===== config.mk =====
export PLATFORM = ihp-sg13g2
export DESIGN_NAME = alu_cmd_sequencer
export DESIGN_NICKNAME = d
export VERILOG_FILES = /design/src/rtl/alu_cmd_sequencer.sv
export SDC_FILE = /design/constraint.sdc
export NUM_CORES = 1
export LEC_CHECK = 0
export BUFFER_PORTS_ARGS = -buffer_cell sg13g2_buf_2
export CAP_MARGIN = 20
export CORE_AREA = 20 20 180 183
export CTS_CLUSTER_DIAMETER = 80
export DETAILED_ROUTE_END_ITERATION = 12
export DIE_AREA = 0 0 200 203
export HOLD_SLACK_MARGIN = 0.1
export PLACE_DENSITY = 0.57
export SYNTH_ARGS = -nofsm -noshare
export SYNTH_HDL_FRONTEND = slang
export SYNTH_SLANG_ARGS = --single-unit

===== constraint.sdc =====
create_clock -name clk -period 2 [get_ports clk]
set_input_delay 0.3 -clock clk [delete_from_list [all_inputs] [get_ports clk]]
set_output_delay 0.3 -clock clk [all_outputs]
set_load 0.05 [all_outputs]

===== src/rtl/alu_cmd_sequencer.sv =====
// alu_cmd_sequencer: buffers ALU commands in a FIFO and plays them one at a
// time into an external combinational alu_8bit. The operands are held for a
// settle window. The result and carry are then returned on a valid/ready
// response channel.
// Optional feature macro: ALU_STATUS_EN adds the rsp_zero and op_count outputs.
module alu_cmd_sequencer #(
  parameter int WIDTH         = 8,
  parameter int FIFO_DEPTH    = 4,
  parameter int SETTLE_CYCLES = 1
) (
  input  logic             clk,
  input  logic             rst,
  input  logic             cmd_valid,
  output logic             cmd_ready,
  input  logic [WIDTH-1:0] cmd_a,
  input  logic [WIDTH-1:0] cmd_b,
  input  logic [1:0]       cmd_sel,
  output logic [WIDTH-1:0] alu_a,
  output logic [WIDTH-1:0] alu_b,
  output logic [1:0]       alu_sel,
  input  logic [WIDTH-1:0] alu_result,
  input  logic             alu_carry,
  output logic             rsp_valid,
  input  logic             rsp_ready,
  output logic [WIDTH-1:0] rsp_result,
  output logic             rsp_carry,
  output logic [1:0]       rsp_sel,
`ifdef ALU_STATUS_EN
  output logic             rsp_zero,
  output logic [15:0]      op_count,
`endif
  output logic             busy
);

  localparam int AW = $clog2(FIFO_DEPTH);
  localparam int CW = (SETTLE_CYCLES > 1) ? $clog2(SETTLE_CYCLES) : 1;

  typedef struct packed {
    logic [WIDTH-1:0] a;
    logic [WIDTH-1:0] b;
    logic [1:0]       sel;
  } cmd_t;

  typedef enum logic [1:0] {
    IDLE  = 2'd0,
    DRIVE = 2'd1,
    RESP  = 2'd2
  } state_t;

  state_t        state;
  logic [CW-1:0] settle_cnt;

  cmd_t          mem [FIFO_DEPTH];
  cmd_t          head;
  logic [AW:0]   wr_ptr;
  logic [AW:0]   rd_ptr;
  logic [AW:0]   wr_ptr_next;
  logic [AW:0]   rd_ptr_next;
  logic          fifo_empty;
  logic          full_next;
  logic          push;
  logic          pop;

  assign fifo_empty = (wr_ptr == rd_ptr);
  assign head       = mem[rd_ptr[AW-1:0]];
  assign push       = cmd_valid && cmd_ready;
  assign busy       = (state != IDLE) || !fifo_empty;

  // The head is popped whenever the FSM is free to start a new command.
  // This happens when it is idle, or when the current response is being
  // accepted on this edge.
  always_comb begin
    pop = 1'b0;
    if (!fifo_empty) begin
      if (state == IDLE)
        pop = 1'b1;
      else if (state == RESP && rsp_ready)
        pop = 1'b1;
    end
  end

  // Next pointer values. Full is derived from them so that cmd_ready can be
  // a plain register that reflects the post-edge occupancy.
  always_comb begin
    wr_ptr_next = wr_ptr + {{AW{1'b0}}, push};
    rd_ptr_next = rd_ptr + {{AW{1'b0}}, pop};
    full_next   = (wr_ptr_next[AW] != rd_ptr_next[AW]) &&
                  (wr_ptr_next[AW-1:0] == rd_ptr_next[AW-1:0]);
  end

  // Pointer and ready-flag state. Reset empties the FIFO.
  always_ff @(posedge clk or posedge rst) begin
    if (rst) begin
      wr_ptr    <= '0;
      rd_ptr    <= '0;
      cmd_ready <= 1'b1;
    end else begin
      wr_ptr    <= wr_ptr_next;
      rd_ptr    <= rd_ptr_next;
      cmd_ready <= !full_next;
    end
  end

  // FIFO storage. Empty pointers already make stale contents unreachable,
  // so the storage itself needs no reset.
  always_ff @(posedge clk) begin
    if (push)
      mem[wr_ptr[AW-1:0]] <= '{a: cmd_a, b: cmd_b, sel: cmd_sel};
  end

  // Sequencer FSM. It drives the operands, waits out the settle window,
  // captures the ALU outputs and holds the response until it is accepted.
  always_ff @(posedge clk or posedge rst) begin
    if (rst) begin
      state      <= IDLE;
      settle_cnt <= '0;
      alu_a      <= '0;
      alu_b      <= '0;
      alu_sel    <= '0;
      rsp_valid  <= 1'b0;
      rsp_result <= '0;
      rsp_carry  <= 1'b0;
      rsp_sel    <= '0;
`ifdef ALU_STATUS_EN
      rsp_zero   <= 1'b0;
      op_count   <= '0;
`endif
    end else begin
      case (state)
        IDLE: begin
          if (pop) begin
            alu_a      <= head.a;
            alu_b      <= head.b;
            alu_sel    <= head.sel;
            settle_cnt <= CW'(SETTLE_CYCLES - 1);
            state      <= DRIVE;
          end
        end
        DRIVE: begin
          if (settle_cnt == '0) begin
            rsp_result <= alu_result;
            rsp_carry  <= alu_carry;
            rsp_sel    <= alu_sel;
            rsp_valid  <= 1'b1;
`ifdef ALU_STATUS_EN
            rsp_zero   <= (alu_result == '0);
`endif
            state      <= RESP;
          end else begin
            settle_cnt <= settle_cnt - CW'(1);
          end
        end
        RESP: begin
          if (rsp_ready) begin
            rsp_valid <= 1'b0;
`ifdef ALU_STATUS_EN
            op_count  <= op_count + 16'd1;
`endif
            if (pop) begin
              alu_a      <= head.a;
              alu_b      <= head.b;
              alu_sel    <= head.sel;
              settle_cnt <= CW'(SETTLE_CYCLES - 1);
              state      <= DRIVE;
            end else begin
              state <= IDLE;
            end
          end
        end
        default: state <= IDLE;
      endcase
    end
  end

endmodule


==> report_table.html, run 1 <==
<table>
<tr><th>Metric</th><th>Value</th></tr>
<tr><th colspan="2">Outcome</th></tr>
<tr><td>Status</td><td>complete, but fails checks</td></tr>
<tr><td>Failing checks</td><td>max-fanout violations</td></tr>
<tr><th colspan="2">Logic synthesis</th></tr>
<tr><td>Post-synthesis cell area</td><td>8770 um^2</td></tr>
<tr><td>Synthesized-area fraction occupied by and/or/nand/nor cells</td><td>2.85%</td></tr>
<tr><td>Count of state elements after synthesis</td><td>111</td></tr>
<tr><td>Synthesized-area fraction occupied by xor and xnor cells</td><td>1.49%</td></tr>
<tr><td>Compound-cell area share of the yosys netlist</td><td>0.744%</td></tr>
<tr><td>Multiplexer share of the synthesized area</td><td>29.1%</td></tr>
<tr><td>Main combinational cell family by area after synthesis</td><td>multiplexers</td></tr>
<tr><td>Distinct cell type count of the synthesized netlist</td><td>24</td></tr>
<tr><td>Part of the Yosys area used for sequential elements</td><td>62.0%</td></tr>
<tr><td>Count of warnings emitted by yosys</td><td>1</td></tr>
<tr><td>Most used flip-flop cell after synthesis</td><td>sg13g2_dfrbpq_1</td></tr>
<tr><td>Synthesized area per cell</td><td>29.3 um^2</td></tr>
<tr><td>Number of instances in the synthesized netlist</td><td>299</td></tr>
<tr><th colspan="2">Layout</th></tr>
<tr><td>Layout cell share with drive strength beyond 1</td><td>18.8%</td></tr>
<tr><td>Footprint of the multi-input gates</td><td>3000 um^2</td></tr>
<tr><td>Nets@finish</td><td>490</td></tr>
<tr><td>Commonest non-fill, non-tap cell in the layout</td><td>sg13g2_dfrbpq_1</td></tr>
<tr><td>Syn-to-layout area delta</td><td>19.8%</td></tr>
<tr><td>Number of inserted diodes</td><td>0</td></tr>
<tr><td>Count of fill cells added during filler insertion</td><td>1453</td></tr>
<tr><td>Sequential standard cell area</td><td>5440 um^2</td></tr>
<tr><td>Final Cell Area</td><td>10500 um^2</td></tr>
<tr><td>Commonest non-fill, non-tap cells in the layout</td><td>sg13g2_dfrbpq_1, sg13g2_mux2_1, sg13g2_tiehi, sg13g2_buf_2, sg13g2_buf_1</td></tr>
<tr><th colspan="2">Floorplan</th></tr>
<tr><td>Num ports</td><td>63</td></tr>
<tr><td>Std-Cell Rows</td><td>42</td></tr>
<tr><td>Effective utilization at floorplan</td><td>34.6%</td></tr>
<tr><td>Chip width</td><td>200 um</td></tr>
<tr><td>Core area</td><td>25400 um^2</td></tr>
<tr><td>DIE AREA</td><td>40600 um^2</td></tr>
<tr><td>Y dimension of the die</td><td>203 um</td></tr>
<tr><td>Well-tap cell count</td><td>0</td></tr>
<tr><th colspan="2">Clocking</th></tr>
<tr><td>Number of clock sinks</td><td>111</td></tr>
<tr><td>Clock tree from TritonCTS</td><td>done</td></tr>
<tr><td>Post-CTS Setup Repair Bufs</td><td>0</td></tr>
<tr><td>Maximum count of clock buffers along a single path</td><td>2</td></tr>
<tr><td>CTS H-tree depth</td><td>4</td></tr>
<tr><td>CTS Buf Count</td><td>17</td></tr>
<tr><td>Number of hold-repair buffers added at the cts stage</td><td>0</td></tr>
<tr><td>Clock latency at the later pin of the worst-skew pair</td><td>0.29 ns</td></tr>
<tr><td>Clock transition at path regs</td><td>0.03 ns</td></tr>
<tr><td># resized after CTS</td><td>0</td></tr>
<tr><td>Library cell used as clock root buffer</td><td>sg13g2_buf_8</td></tr>
<tr><th colspan="2">Route</th></tr>
<tr><td>Number of detailed-routing iterations run before antenna repair</td><td>4</td></tr>
<tr><td>Via Count</td><td>2647</td></tr>
<tr><td>DR DRC count</td><td>0</td></tr>
<tr><td>Metal4 WL post-DR</td><td>0 um</td></tr>
<tr><td>Average via count per standard cell</td><td>5.78</td></tr>
<tr><td>Violation count after the first detailed-route iteration</td><td>59</td></tr>
<tr><td>Total routed wire length on the Metal2 layer</td><td>6880 um</td></tr>
<tr><td>Metal3 wire length</td><td>7030 um</td></tr>
<tr><td>WL/cell</td><td>30.4 um</td></tr>
<tr><td>WL final</td><td>13900 um</td></tr>
<tr><td>Number of antenna-violating nets in the routed design</td><td>0</td></tr>
<tr><th colspan="2">Timing</th></tr>
<tr><td>TNS Setup</td><td>0 ns</td></tr>
<tr><td>Highest clock rate</td><td>0.627 GHz</td></tr>
<tr><td>Shortest clock period the worst path allows after layout</td><td>1.59 ns</td></tr>
<tr><td>Total of endpoints with negative setup slack in the final report</td><td>0</td></tr>
<tr><td>Slew margin rel.</td><td>85.5%</td></tr>
<tr><td>Slack of the critical path</td><td>0.406 ns</td></tr>
<tr><td>Fin. Hold Viols</td><td>0</td></tr>
<tr><td>Post-route fraction of the period consumed by the critical path</td><td>79.7%</td></tr>
<tr><td>Setup repair after global routing missed its margin</td><td>false</td></tr>
<tr><td>Worst Clk Skew</td><td>0.00240 ns</td></tr>
<tr><td>Max-fanout violation count</td><td>1</td></tr>
<tr><td>Final slew viol count</td><td>0</td></tr>
<tr><td>Worst hold slack across all endpoints</td><td>0.202 ns</td></tr>
<tr><td>Transition at the pin with the smallest max-transition slack</td><td>0.364 ns</td></tr>
<tr><th colspan="2">Global routing</th></tr>
<tr><td>Antenna violations before repair</td><td>0</td></tr>
<tr><td>Global-route wire length before repair</td><td>21700 um</td></tr>
<tr><td>Via count of the first global-routing pass</td><td>3087</td></tr>
<tr><td>Overflow after GRT</td><td>0</td></tr>
<tr><td>Largest net degree at the start of global routing</td><td>17</td></tr>
<tr><td>GRT Util Overall</td><td>4.75%</td></tr>
<tr><th colspan="2">Setup path</th></tr>
<tr><td>Element type at the critical path start</td><td>register</td></tr>
<tr><td>Worst Path Max Fanout</td><td>6</td></tr>
<tr><td>Category of the most critical setup path</td><td>register to output pin</td></tr>
<tr><td>Reg2reg start</td><td>rd_ptr[1]</td></tr>
<tr><td>Start point of the critical path</td><td>rd_ptr[1]</td></tr>
<tr><td>Endpoint kind of the worst setup timing path</td><td>output pin</td></tr>
<tr><td>Required time of the worst setup path</td><td>1.70 ns</td></tr>
<tr><td>Worst endpoint data arrival time</td><td>1.29 ns</td></tr>
<tr><th colspan="2">Power</th></tr>
<tr><td>Relative contribution of sequential cells to total power</td><td>51.0%</td></tr>
<tr><td>P per Cell Area</td><td>933 nW/um^2</td></tr>
<tr><td>Switching power summed over all nets</td><td>2.38 mW</td></tr>
<tr><td>Comb power frac</td><td>30.6%</td></tr>
<tr><td>Internal power of the cells</td><td>7.43 mW</td></tr>
<tr><td>Clock share of power</td><td>18.4%</td></tr>
<tr><td>Power consumption</td><td>9.81 mW</td></tr>
<tr><td>Leakage power</td><td>1010 nW</td></tr>
<tr><td>Switching portion of total power</td><td>24.3%</td></tr>
<tr><td>Peak supply drop</td><td>9.92 mV</td></tr>
<tr><th colspan="2">Placement</th></tr>
<tr><td>PortBufs</td><td>62</td></tr>
<tr><td>DPL Wire Length</td><td>10700 um</td></tr>
<tr><td>Placed cell area</td><td>9760 um^2</td></tr>
<tr><td>Final RePlAce weighted congestion</td><td>0.482</td></tr>
<tr><td>Worst slack at placement</td><td>0.465 ns</td></tr>
<tr><th colspan="2">Min path</th></tr>
<tr><td>Launch instance of the worst min-delay path</td><td>alu_carry</td></tr>
<tr><td>Worst hold-check path type</td><td>primary input to register</td></tr>
<tr><th colspan="2">Flow run</th></tr>
<tr><td>Count of max-cap constraint violations</td><td>0</td></tr>
</table>
==> registers in the layout, indices dropped and copies added, names as in the netlist <==
signal,flops
alu_sel,2
rsp_carry,1
rd_ptr,3
alu_b,8
rsp_result,8
cmd_ready,1
mem,72
state,2
rsp_valid,1
alu_a,8
rsp_sel,2
wr_ptr,3
==> metal layers <==
| metal | part of all wire (%) | GRT usage [%] | up-vias |
|---|---|---|---|
| Metal5 | 0 | 0 | - |
| Metal2 | 49 | 10.6 | 1212 |
| Metal4 | 0 | 0 | 0 |
| Metal3 | 51 | 8.57 | 0 |
| Metal1 | - | - | 1435 |
==> power groups by stage <==
stage / Clock [mW] / Sequential, mW / Combinational, mW
CTS: 1.84 / 5.03 / 3.06
detailed placement: 0 / 5.05 / 3.05
finish: 1.80 / 5.01 / 3.00
global placement: 0 / 5.02 / 3.02
global route: 1.92 / 5.10 / 3.25
floorplan: 0 / 5.38 / 2.10
==> cell type report <==
class                      count  area share, %
clock inverter                 1         0.0518
timing repair buffer          87           7.16
clock buffer                  17           7.13
inverter                       8          0.414
multi-input combinational    162           28.5
tie                           72           4.97
sequential                   111           51.7
==> per-stage QoR <==
step,cells,util [%]
after global placement,440,38.5
after CTS,458,41.4
final,458,41.4
after floorplan,370,-
after global routing,458,41.4
after detailed placement,440,38.5
==> synth_stat cells, types with 4 or more instances <==
| cell type | number | share of area [%] |
|---|---|---|
| sg13g2_dfrbpq_1 | 111 | 62 |
| sg13g2_mux2_1 | 103 | 21 |
| sg13g2_mux4_1 | 18 | 7.8 |
| sg13g2_xnor2_1 | 9 | 1.5 |
| sg13g2_inv_1 | 8 | 0.50 |
| sg13g2_buf_8 | 6 | 1.6 |
| sg13g2_buf_2 | 5 | 0.52 |
| sg13g2_nor2_1 | 5 | 0.41 |
| sg13g2_nand3b_1 | 4 | 0.58 |
| sg13g2_o21ai_1 | 4 | 0.41 |
==> final timing paths <==
check,end,slack (ns),cells past startpoint
max in group asynchronous,alu_a[2],1.15,4
min reg2reg,alu_a[5],0.31,1
min in group asynchronous,rsp_result[6],0.37,2
max reg2reg,alu_a[0],0.52,5
max,busy,0.41,4
min,rsp_carry,0.20,2
==> worst max-delay path: stages, from the launching register on <==
cell,delay (ns)
sg13g2_dfrbpq_1,0.28
sg13g2_xnor2_1,0.17
sg13g2_nand3_1,0.22
sg13g2_or3_1,0.18
sg13g2_buf_2,0.14
==> cells by family after synthesis <==
kind of cell,Yosys count
xor gates and xnor gates,9
AOI/OAI and AO/OA,7
and+or+nand+nor,25
muxes,121
buffers and inverters,25
other,1
DFF,111
Power figures use the tool's default switching activity.
==> run 2: changes to the inputs <==
--- a/config.mk
+++ b/config.mk
@@ -12,7 +12,7 @@
 export DETAILED_ROUTE_END_ITERATION = 12
 export DIE_AREA = 0 0 200 203
 export HOLD_SLACK_MARGIN = 0.1
-export PLACE_DENSITY = 0.57
+export PLACE_DENSITY = 0.59
 export SYNTH_ARGS = -nofsm -noshare
 export SYNTH_HDL_FRONTEND = slang
 export SYNTH_SLANG_ARGS = --single-unit
==> constraint.sdc (replaced) <==
create_clock -name clk -period 1.3 [get_ports clk]
set_input_delay 0.195 -clock clk [delete_from_list [all_inputs] [get_ports clk]]
set_output_delay 0.195 -clock clk [all_outputs]
set_load 0.05 [all_outputs]
==> report_table.html, run 2 (synthesis results as in run 1) <==
<table>
<tr><th>Metric</th><th>Value</th></tr>
<tr><th colspan="2">Layout</th></tr>
<tr><td>Number of inserted diodes</td><td>0</td></tr>
<tr><td>Nets@finish</td><td>526</td></tr>
<tr><td>Layout cell share with drive strength beyond 1</td><td>21.1%</td></tr>
<tr><td>Syn-to-layout area delta</td><td>26.1%</td></tr>
<tr><td>Commonest non-fill, non-tap cells in the layout</td><td>sg13g2_dfrbpq_1, sg13g2_mux2_1, sg13g2_tiehi, sg13g2_buf_2, sg13g2_buf_1</td></tr>
<tr><td>Largest register FFs</td><td>72</td></tr>
<tr><td>Count of fill cells added during filler insertion</td><td>1458</td></tr>
<tr><td>Commonest non-fill, non-tap cell in the layout</td><td>sg13g2_dfrbpq_1</td></tr>
<tr><th colspan="2">Power</th></tr>
<tr><td>Comb power frac</td><td>32.1%</td></tr>
<tr><td>Switching power summed over all nets</td><td>3.75 mW</td></tr>
<tr><td>Internal power of the cells</td><td>11.7 mW</td></tr>
<tr><td>Switching portion of total power</td><td>24.3%</td></tr>
<tr><td>Peak supply drop</td><td>14.4 mV</td></tr>
<tr><td>Relative contribution of sequential cells to total power</td><td>49.9%</td></tr>
<tr><td>Clock share of power</td><td>18.1%</td></tr>
<tr><td>P per Cell Area</td><td>1390 nW/um^2</td></tr>
<tr><td>Leakage power</td><td>975 nW</td></tr>
<tr><th colspan="2">Global routing</th></tr>
<tr><td>GRT Util Overall</td><td>4.97%</td></tr>
<tr><td>Via count of the first global-routing pass</td><td>3127</td></tr>
<tr><td>Global-route wire length before repair</td><td>22200 um</td></tr>
<tr><td>Overflow after GRT</td><td>0</td></tr>
<tr><td>Largest net degree at the start of global routing</td><td>17</td></tr>
<tr><td>Antenna violations before repair</td><td>0</td></tr>
<tr><th colspan="2">Clocking</th></tr>
<tr><td>CTS H-tree depth</td><td>4</td></tr>
<tr><td>Clock tree from TritonCTS</td><td>done</td></tr>
<tr><td>Clock transition at path regs</td><td>0.03 ns</td></tr>
<tr><td>Maximum count of clock buffers along a single path</td><td>2</td></tr>
<tr><td>Number of clock sinks</td><td>111</td></tr>
<tr><td>Library cell used as clock root buffer</td><td>sg13g2_buf_8</td></tr>
<tr><td>Clock latency at the later pin of the worst-skew pair</td><td>0.30 ns</td></tr>
<tr><td>CTS Buf Count</td><td>17</td></tr>
<tr><th colspan="2">Setup path</th></tr>
<tr><td>Sum of buffers and inverters on the critical path</td><td>2</td></tr>
<tr><td>Worst Path Max Fanout</td><td>3</td></tr>
<tr><td>Required time of the worst setup path</td><td>1.11 ns</td></tr>
<tr><td>Length in cells of the worst reg-to-reg path</td><td>8</td></tr>
<tr><td>Endpoint kind of the worst setup timing path</td><td>output pin</td></tr>
<tr><td>Cell count along the critical path</td><td>5</td></tr>
<tr><td>Critical Path, Cell by Cell</td><td>xnor2_1 &gt; nand3_1 &gt; buf_2 &gt; or3_1 &gt; buf_8</td></tr>
<tr><td>Worst path max stage delay</td><td>0.20 ns</td></tr>
<tr><td>Element type at the critical path start</td><td>register</td></tr>
<tr><td>Family with the most delay on the worst path</td><td>simple AND/OR/NAND/NOR gates</td></tr>
<tr><td>Worst endpoint data arrival time</td><td>1.06 ns</td></tr>
<tr><td>Library cell contributing the largest single delay on the critical path</td><td>sg13g2_dfrbpq_2</td></tr>
<tr><td>Category of the most critical setup path</td><td>register to output pin</td></tr>
<tr><th colspan="2">Floorplan</th></tr>
<tr><td>Chip width</td><td>200 um</td></tr>
<tr><td>Effective utilization at floorplan</td><td>34.6%</td></tr>
<tr><td>Well-tap cell count</td><td>0</td></tr>
<tr><td>Y dimension of the die</td><td>203 um</td></tr>
<tr><td>DIE AREA</td><td>40600 um^2</td></tr>
<tr><td>Core area</td><td>25400 um^2</td></tr>
<tr><td>Std-Cell Rows</td><td>42</td></tr>
<tr><td>Num ports</td><td>63</td></tr>
<tr><th colspan="2">Timing</th></tr>
<tr><td>Worst hold slack across all endpoints</td><td>0.118 ns</td></tr>
<tr><td>Transition at the pin with the smallest max-transition slack</td><td>0.288 ns</td></tr>
<tr><td>Slack of the critical path</td><td>0.0452 ns</td></tr>
<tr><td>Worst Clk Skew</td><td>0.00236 ns</td></tr>
<tr><td>Final slew viol count</td><td>0</td></tr>
<tr><td>Shortest clock period the worst path allows after layout</td><td>1.25 ns</td></tr>
<tr><td>Post-route fraction of the period consumed by the critical path</td><td>96.5%</td></tr>
<tr><td>Highest clock rate</td><td>0.797 GHz</td></tr>
<tr><td>Setup repair after global routing missed its margin</td><td>true</td></tr>
<tr><td>Max-fanout violation count</td><td>1</td></tr>
<tr><td>Total of endpoints with negative setup slack in the final report</td><td>0</td></tr>
<tr><td>TNS Setup</td><td>0 ns</td></tr>
<tr><td>Fin. Hold Viols</td><td>0</td></tr>
<tr><td>Slew margin rel.</td><td>88.5%</td></tr>
<tr><th colspan="2">Placement</th></tr>
<tr><td>Worst slack at placement</td><td>0.104 ns</td></tr>
<tr><td>DPL Wire Length</td><td>10900 um</td></tr>
<tr><td>PortBufs</td><td>62</td></tr>
<tr><td>Final RePlAce weighted congestion</td><td>0.481</td></tr>
<tr><th colspan="2">Outcome</th></tr>
<tr><td>Status</td><td>complete, but fails checks</td></tr>
<tr><td>Failing checks</td><td>max-fanout violations</td></tr>
<tr><th colspan="2">Route</th></tr>
<tr><td>WL final</td><td>14800 um</td></tr>
<tr><td>DR DRC count</td><td>0</td></tr>
<tr><td>Number of antenna-violating nets in the routed design</td><td>0</td></tr>
<tr><td>Average via count per standard cell</td><td>5.51</td></tr>
<tr><td>Via Count</td><td>2720</td></tr>
<tr><td>Number of detailed-routing iterations run before antenna repair</td><td>4</td></tr>
<tr><td>WL/cell</td><td>29.9 um</td></tr>
<tr><td>Violation count after the first detailed-route iteration</td><td>80</td></tr>
<tr><th colspan="2">Min path</th></tr>
<tr><td>Worst hold-check path type</td><td>primary input to register</td></tr>
<tr><td>Worst hold path depth</td><td>2</td></tr>
<tr><th colspan="2">Flow run</th></tr>
<tr><td>Count of max-cap constraint violations</td><td>0</td></tr>
</table>
-- run 2: cell count changes in the layout (fill, tap and decap cells not counted), sizes merged --
cell / previous run / this run
buf: 104 / 122
dlygate4sd3: 0 / 18
-- run 2: repair_timing --
| action | CTS | global route |
|---|---|---|
| pin swaps | 2 | 2 |
| endpoints found under the setup margin | 1 | 2 |
| setup buffers | 3 | 5 |
| hold endpoints to repair | 27 | 1 |
| hold buffers | 17 | 1 |
| resized for setup | 5 | 3 |
-- run 2: routing by layer --
metal   part of all wire (%)  routed length [um]  track usage, %
Metal2                    53                7750            11.7
Metal3                    47                6920            8.48
Metal4                  0.56                  83               0
Metal5                     0                   0               0
-- run 2: layout make-up --
type / count / area [um^2] / share of cell area (%)
Sequential cell: 111 / 5450 / 49.2
Multi-Input combinational cell: 162 / 3000 / 27.1
Timing Repair Buffer: 123 / 1300 / 11.7
Clock buffer: 17 / 749 / 6.77
Tie cell: 72 / 523 / 4.72
Inverter: 8 / 43.5 / 0.394
Clock inverter: 1 / 5.44 / 0.0492
-- run 2: worst paths after layout --
check,startpoint,to,slack [ns]
setup / recovery,rd_ptr[1],busy,0.05
hold / removal,cmd_sel[0],mem[1][0],0.12
setup reg to reg,rd_ptr[1],alu_b[5],0.09
hold reg to reg,state[1],rsp_valid,0.31
max in group asynchronous,rst,alu_a[1],0.72
min in group asynchronous,rst,rsp_result[0],0.21
-- run 2: worst register-to-register path, delay by kind of cell (launching register included) --
kind	cells	stage delay (ns)
buffers and inverters	4	0.46
xor gates and xnor gates	1	0.10
muxes	1	0.18
and+or+nand+nor	2	0.16
DFF	1	0.20
-- run 2: through the flow --
| step | instance area [um^2] | util, % | cells | total power [mW] |
|---|---|---|---|---|
| floorplan | 9290 | - | 370 | 11.5 |
| global placement | 9930 | 39.1 | 450 | 12.5 |
| detailed placement | 9930 | 39.1 | 450 | 12.6 |
| CTS | 11000 | 43.3 | 488 | 15.5 |
| global route | 11100 | 43.6 | 494 | 16.1 |
| finish | 11100 | 43.6 | 494 | 15.4 |
-- run 2: power groups by stage --
| stage | Combinational, mW | Sequential [mW] | Clock, mW |
|---|---|---|---|
| floorplan | 3.23 | 8.27 | 0 |
| global placement | 4.83 | 7.70 | 0 |
| detailed placement | 4.86 | 7.75 | 0 |
| CTS | 4.95 | 7.73 | 2.83 |
| global route | 5.32 | 7.85 | 2.94 |
| finish | 4.95 | 7.69 | 2.78 |
==> run 3: changes to the inputs <==
==> constraint.sdc (replaced) <==
create_clock -name clk -period 1.13 [get_ports clk]
set_input_delay 0.1695 -clock clk [delete_from_list [all_inputs] [get_ports clk]]
set_output_delay 0.1695 -clock clk [all_outputs]
set_load 0.05 [all_outputs]
==> report_table.html, run 3 (synthesis results as in run 1) <==
<table>
<tr><th>Metric</th><th>Value</th></tr>
<tr><th colspan="2">Outcome</th></tr>
<tr><td>Status</td><td>complete, but fails checks</td></tr>
<tr><td>Failing checks</td><td>max-fanout violations, negative setup slack</td></tr>
<tr><th colspan="2">Global routing</th></tr>
<tr><td>Via count of the first global-routing pass</td><td>3235</td></tr>
<tr><td>Global-route wire length before repair</td><td>22100 um</td></tr>
<tr><td>GRT Util Overall</td><td>4.88%</td></tr>
<tr><td>Antenna violations before repair</td><td>0</td></tr>
<tr><td>Overflow after GRT</td><td>0</td></tr>
<tr><td>Largest net degree at the start of global routing</td><td>17</td></tr>
<tr><th colspan="2">Route</th></tr>
<tr><td>Max layer used</td><td>Metal4</td></tr>
<tr><td>Number of antenna-violating nets in the routed design</td><td>0</td></tr>
<tr><td>WL/cell</td><td>28.6 um</td></tr>
<tr><td>Number of detailed-routing iterations run before antenna repair</td><td>4</td></tr>
<tr><td>Metal4 WL post-DR</td><td>61 um</td></tr>
<tr><td>Violation count after the first detailed-route iteration</td><td>100</td></tr>
<tr><td>Total routed wire length on the Metal2 layer</td><td>7300 um</td></tr>
<tr><td>Metal3 wire length</td><td>7130 um</td></tr>
<tr><td>WL final</td><td>14500 um</td></tr>
<tr><td>Average via count per standard cell</td><td>5.57</td></tr>
<tr><td>DR DRC count</td><td>0</td></tr>
<tr><td>Via Count</td><td>2825</td></tr>
<tr><th colspan="2">Timing</th></tr>
<tr><td>Worst Clk Skew</td><td>0.00764 ns</td></tr>
<tr><td>Transition at the pin with the smallest max-transition slack</td><td>0.284 ns</td></tr>
<tr><td>Slack of the critical path</td><td>-0.0969 ns</td></tr>
<tr><td>Post-route fraction of the period consumed by the critical path</td><td>109%</td></tr>
<tr><td>Max-fanout violation count</td><td>1</td></tr>
<tr><td>Total of endpoints with negative setup slack in the final report</td><td>2</td></tr>
<tr><td>Final slew viol count</td><td>0</td></tr>
<tr><td>Slew margin rel.</td><td>88.7%</td></tr>
<tr><td>Setup repair after global routing missed its margin</td><td>true</td></tr>
<tr><td>Fin. Hold Viols</td><td>0</td></tr>
<tr><td>Highest clock rate</td><td>0.815 GHz</td></tr>
<tr><td>Shortest clock period the worst path allows after layout</td><td>1.23 ns</td></tr>
<tr><th colspan="2">Clocking</th></tr>
<tr><td>CTS H-tree depth</td><td>4</td></tr>
<tr><td>Maximum count of clock buffers along a single path</td><td>2</td></tr>
<tr><td>Clock transition at path regs</td><td>0.03 ns</td></tr>
<tr><td>Number of clock sinks</td><td>111</td></tr>
<tr><td>Clock tree from TritonCTS</td><td>done</td></tr>
<tr><td>Clock latency at the later pin of the worst-skew pair</td><td>0.30 ns</td></tr>
<tr><td>Library cell used as clock root buffer</td><td>sg13g2_buf_8</td></tr>
<tr><td>CTS Buf Count</td><td>17</td></tr>
<tr><th colspan="2">Min path</th></tr>
<tr><td>Worst hold-check path type</td><td>primary input to register</td></tr>
<tr><td>Launch instance of the worst min-delay path</td><td>cmd_valid</td></tr>
<tr><td>Worst hold path depth</td><td>4</td></tr>
<tr><th colspan="2">Layout</th></tr>
<tr><td>Commonest non-fill, non-tap cell in the layout</td><td>sg13g2_dfrbpq_1</td></tr>
<tr><td>Post-route core utilization</td><td>45.2%</td></tr>
<tr><td>Nets@finish</td><td>539</td></tr>
<tr><td>Commonest non-fill, non-tap cells in the layout</td><td>sg13g2_dfrbpq_1, sg13g2_mux2_1, sg13g2_buf_2, sg13g2_tiehi, sg13g2_dlygate4sd3_1</td></tr>
<tr><td>Sequential standard cell area</td><td>5450 um^2</td></tr>
<tr><td>Count of fill cells added during filler insertion</td><td>1403</td></tr>
<tr><td>Footprint of the multi-input gates</td><td>3010 um^2</td></tr>
<tr><td>Syn-to-layout area delta</td><td>30.8%</td></tr>
<tr><td>Largest register FFs</td><td>72</td></tr>
<tr><td>Layout cell share with drive strength beyond 1</td><td>23.3%</td></tr>
<tr><td>Number of inserted diodes</td><td>0</td></tr>
<tr><th colspan="2">Setup path</th></tr>
<tr><td>Critical Path, Cell by Cell</td><td>xnor2_1 &gt; nand3_1 &gt; buf_2 &gt; or3_1 &gt; buf_8</td></tr>
<tr><td>Element type at the critical path start</td><td>register</td></tr>
<tr><td>Cell count along the critical path</td><td>5</td></tr>
<tr><td>Worst path max stage delay</td><td>0.19 ns</td></tr>
<tr><td>Reg2reg start</td><td>wr_ptr[2]</td></tr>
<tr><td>Endpoint kind of the worst setup timing path</td><td>output pin</td></tr>
<tr><td>Length in cells of the worst reg-to-reg path</td><td>8</td></tr>
<tr><td>Category of the most critical setup path</td><td>register to output pin</td></tr>
<tr><td>Family with the most delay on the worst path</td><td>simple AND/OR/NAND/NOR gates</td></tr>
<tr><td>Sum of buffers and inverters on the critical path</td><td>2</td></tr>
<tr><td>Required time of the worst setup path</td><td>0.96 ns</td></tr>
<tr><td>Start point of the critical path</td><td>wr_ptr[2]</td></tr>
<tr><td>Worst Path Max Fanout</td><td>2</td></tr>
<tr><td>Worst endpoint data arrival time</td><td>1.06 ns</td></tr>
<tr><td>Library cell contributing the largest single delay on the critical path</td><td>sg13g2_dfrbpq_2</td></tr>
<tr><th colspan="2">Power</th></tr>
<tr><td>Relative contribution of sequential cells to total power</td><td>48.7%</td></tr>
<tr><td>Leakage power</td><td>969 nW</td></tr>
<tr><td>Switching portion of total power</td><td>24.2%</td></tr>
<tr><td>Clock share of power</td><td>17.7%</td></tr>
<tr><td>Comb power frac</td><td>33.6%</td></tr>
<tr><td>Peak supply drop</td><td>29.1 mV</td></tr>
<tr><td>Internal power of the cells</td><td>13.7 mW</td></tr>
<tr><td>P per Cell Area</td><td>1580 nW/um^2</td></tr>
<tr><td>Switching power summed over all nets</td><td>4.38 mW</td></tr>
<tr><th colspan="2">Flow run</th></tr>
<tr><td>Count of max-cap constraint violations</td><td>0</td></tr>
<tr><th colspan="2">Placement</th></tr>
<tr><td>PortBufs</td><td>62</td></tr>
<tr><td>Worst slack at placement</td><td>0.00512 ns</td></tr>
<tr><td>Final RePlAce weighted congestion</td><td>0.483</td></tr>
<tr><td>DPL Wire Length</td><td>10600 um</td></tr>
<tr><th colspan="2">Floorplan</th></tr>
<tr><td>Y dimension of the die</td><td>203 um</td></tr>
<tr><td>Num ports</td><td>63</td></tr>
<tr><td>Well-tap cell count</td><td>0</td></tr>
<tr><td>Chip width</td><td>200 um</td></tr>
<tr><td>DIE AREA</td><td>40600 um^2</td></tr>
<tr><td>Std-Cell Rows</td><td>42</td></tr>
<tr><td>Core area</td><td>25400 um^2</td></tr>
<tr><td>Effective utilization at floorplan</td><td>34.6%</td></tr>
</table>
[run 3: worst min-delay path: stages]
cell and delay (ns):
sg13g2_buf_2 0.06, sg13g2_nand3b_1 0.06, sg13g2_buf_2 0.09, sg13g2_xnor2_1 0.06
[run 3: layout make-up]
class	instances	area share (%)
sequential	111	47.5
multi-input combinational	162	26.2
timing repair buffer	136	14.8
clock buffer	17	6.53
tie	72	4.55
inverter	8	0.380
clock inverter	1	0.0474
[run 3: layer usage]
layer   track usage (%)  vias up
Metal2             10.7     1276
Metal3             8.94       12
Metal5                0        -
Metal1                -     1537
Metal4                0        0
[run 3: what timing repair did]
item,4_1_cts,5_1_grt
endpoints found under the setup margin,1,49
hold endpoints to repair,82,0
pin swaps,3,3
hold buffers,28,0
setup buffers,7,7
gates resized for setup,9,9
[run 3: stage by stage]
| stage | instance area (um^2) | total power [mW] | TNS (ns) | hold slack (ns) | std cells |
|---|---|---|---|---|---|
| 2_1_floorplan | 9290 | 13.2 | 0 | 0.273 | 370 |
| 3_3_place_gp | 10100 | 14.6 | 0 | 0.281 | 449 |
| 3_5_place_dp | 10100 | 14.7 | 0 | 0.302 | 449 |
| 4_1_cts | 11400 | 18.1 | -0.127 | 0.198 | 502 |
| 5_1_grt | 11500 | 18.9 | -0.353 | 0.164 | 507 |
| 6_report | 11500 | 18.1 | -0.134 | 0.178 | 507 |
[run 3: final timing paths]
path | endpoint | slack (ns)
max | busy | -0.1
min | wr_ptr[1] | 0.18
max reg2reg | cmd_ready | 0.02
min reg2reg | rsp_valid | 0.31
max in group asynchronous | alu_a[0] | 0.65
min in group asynchronous | alu_sel[1] | 0.20
[run 3: power by group through the flow]
| stage | logic [mW] | registers, mW | clock network (mW) |
|---|---|---|---|
| after detailed placement | 5.80 | 8.88 | 0 |
| final | 6.08 | 8.81 | 3.21 |
| after global routing | 6.50 | 8.98 | 3.41 |
| after global placement | 5.75 | 8.85 | 0 |
| after floorplan | 3.72 | 9.52 | 0 |
| after CTS | 5.99 | 8.84 | 3.28 |
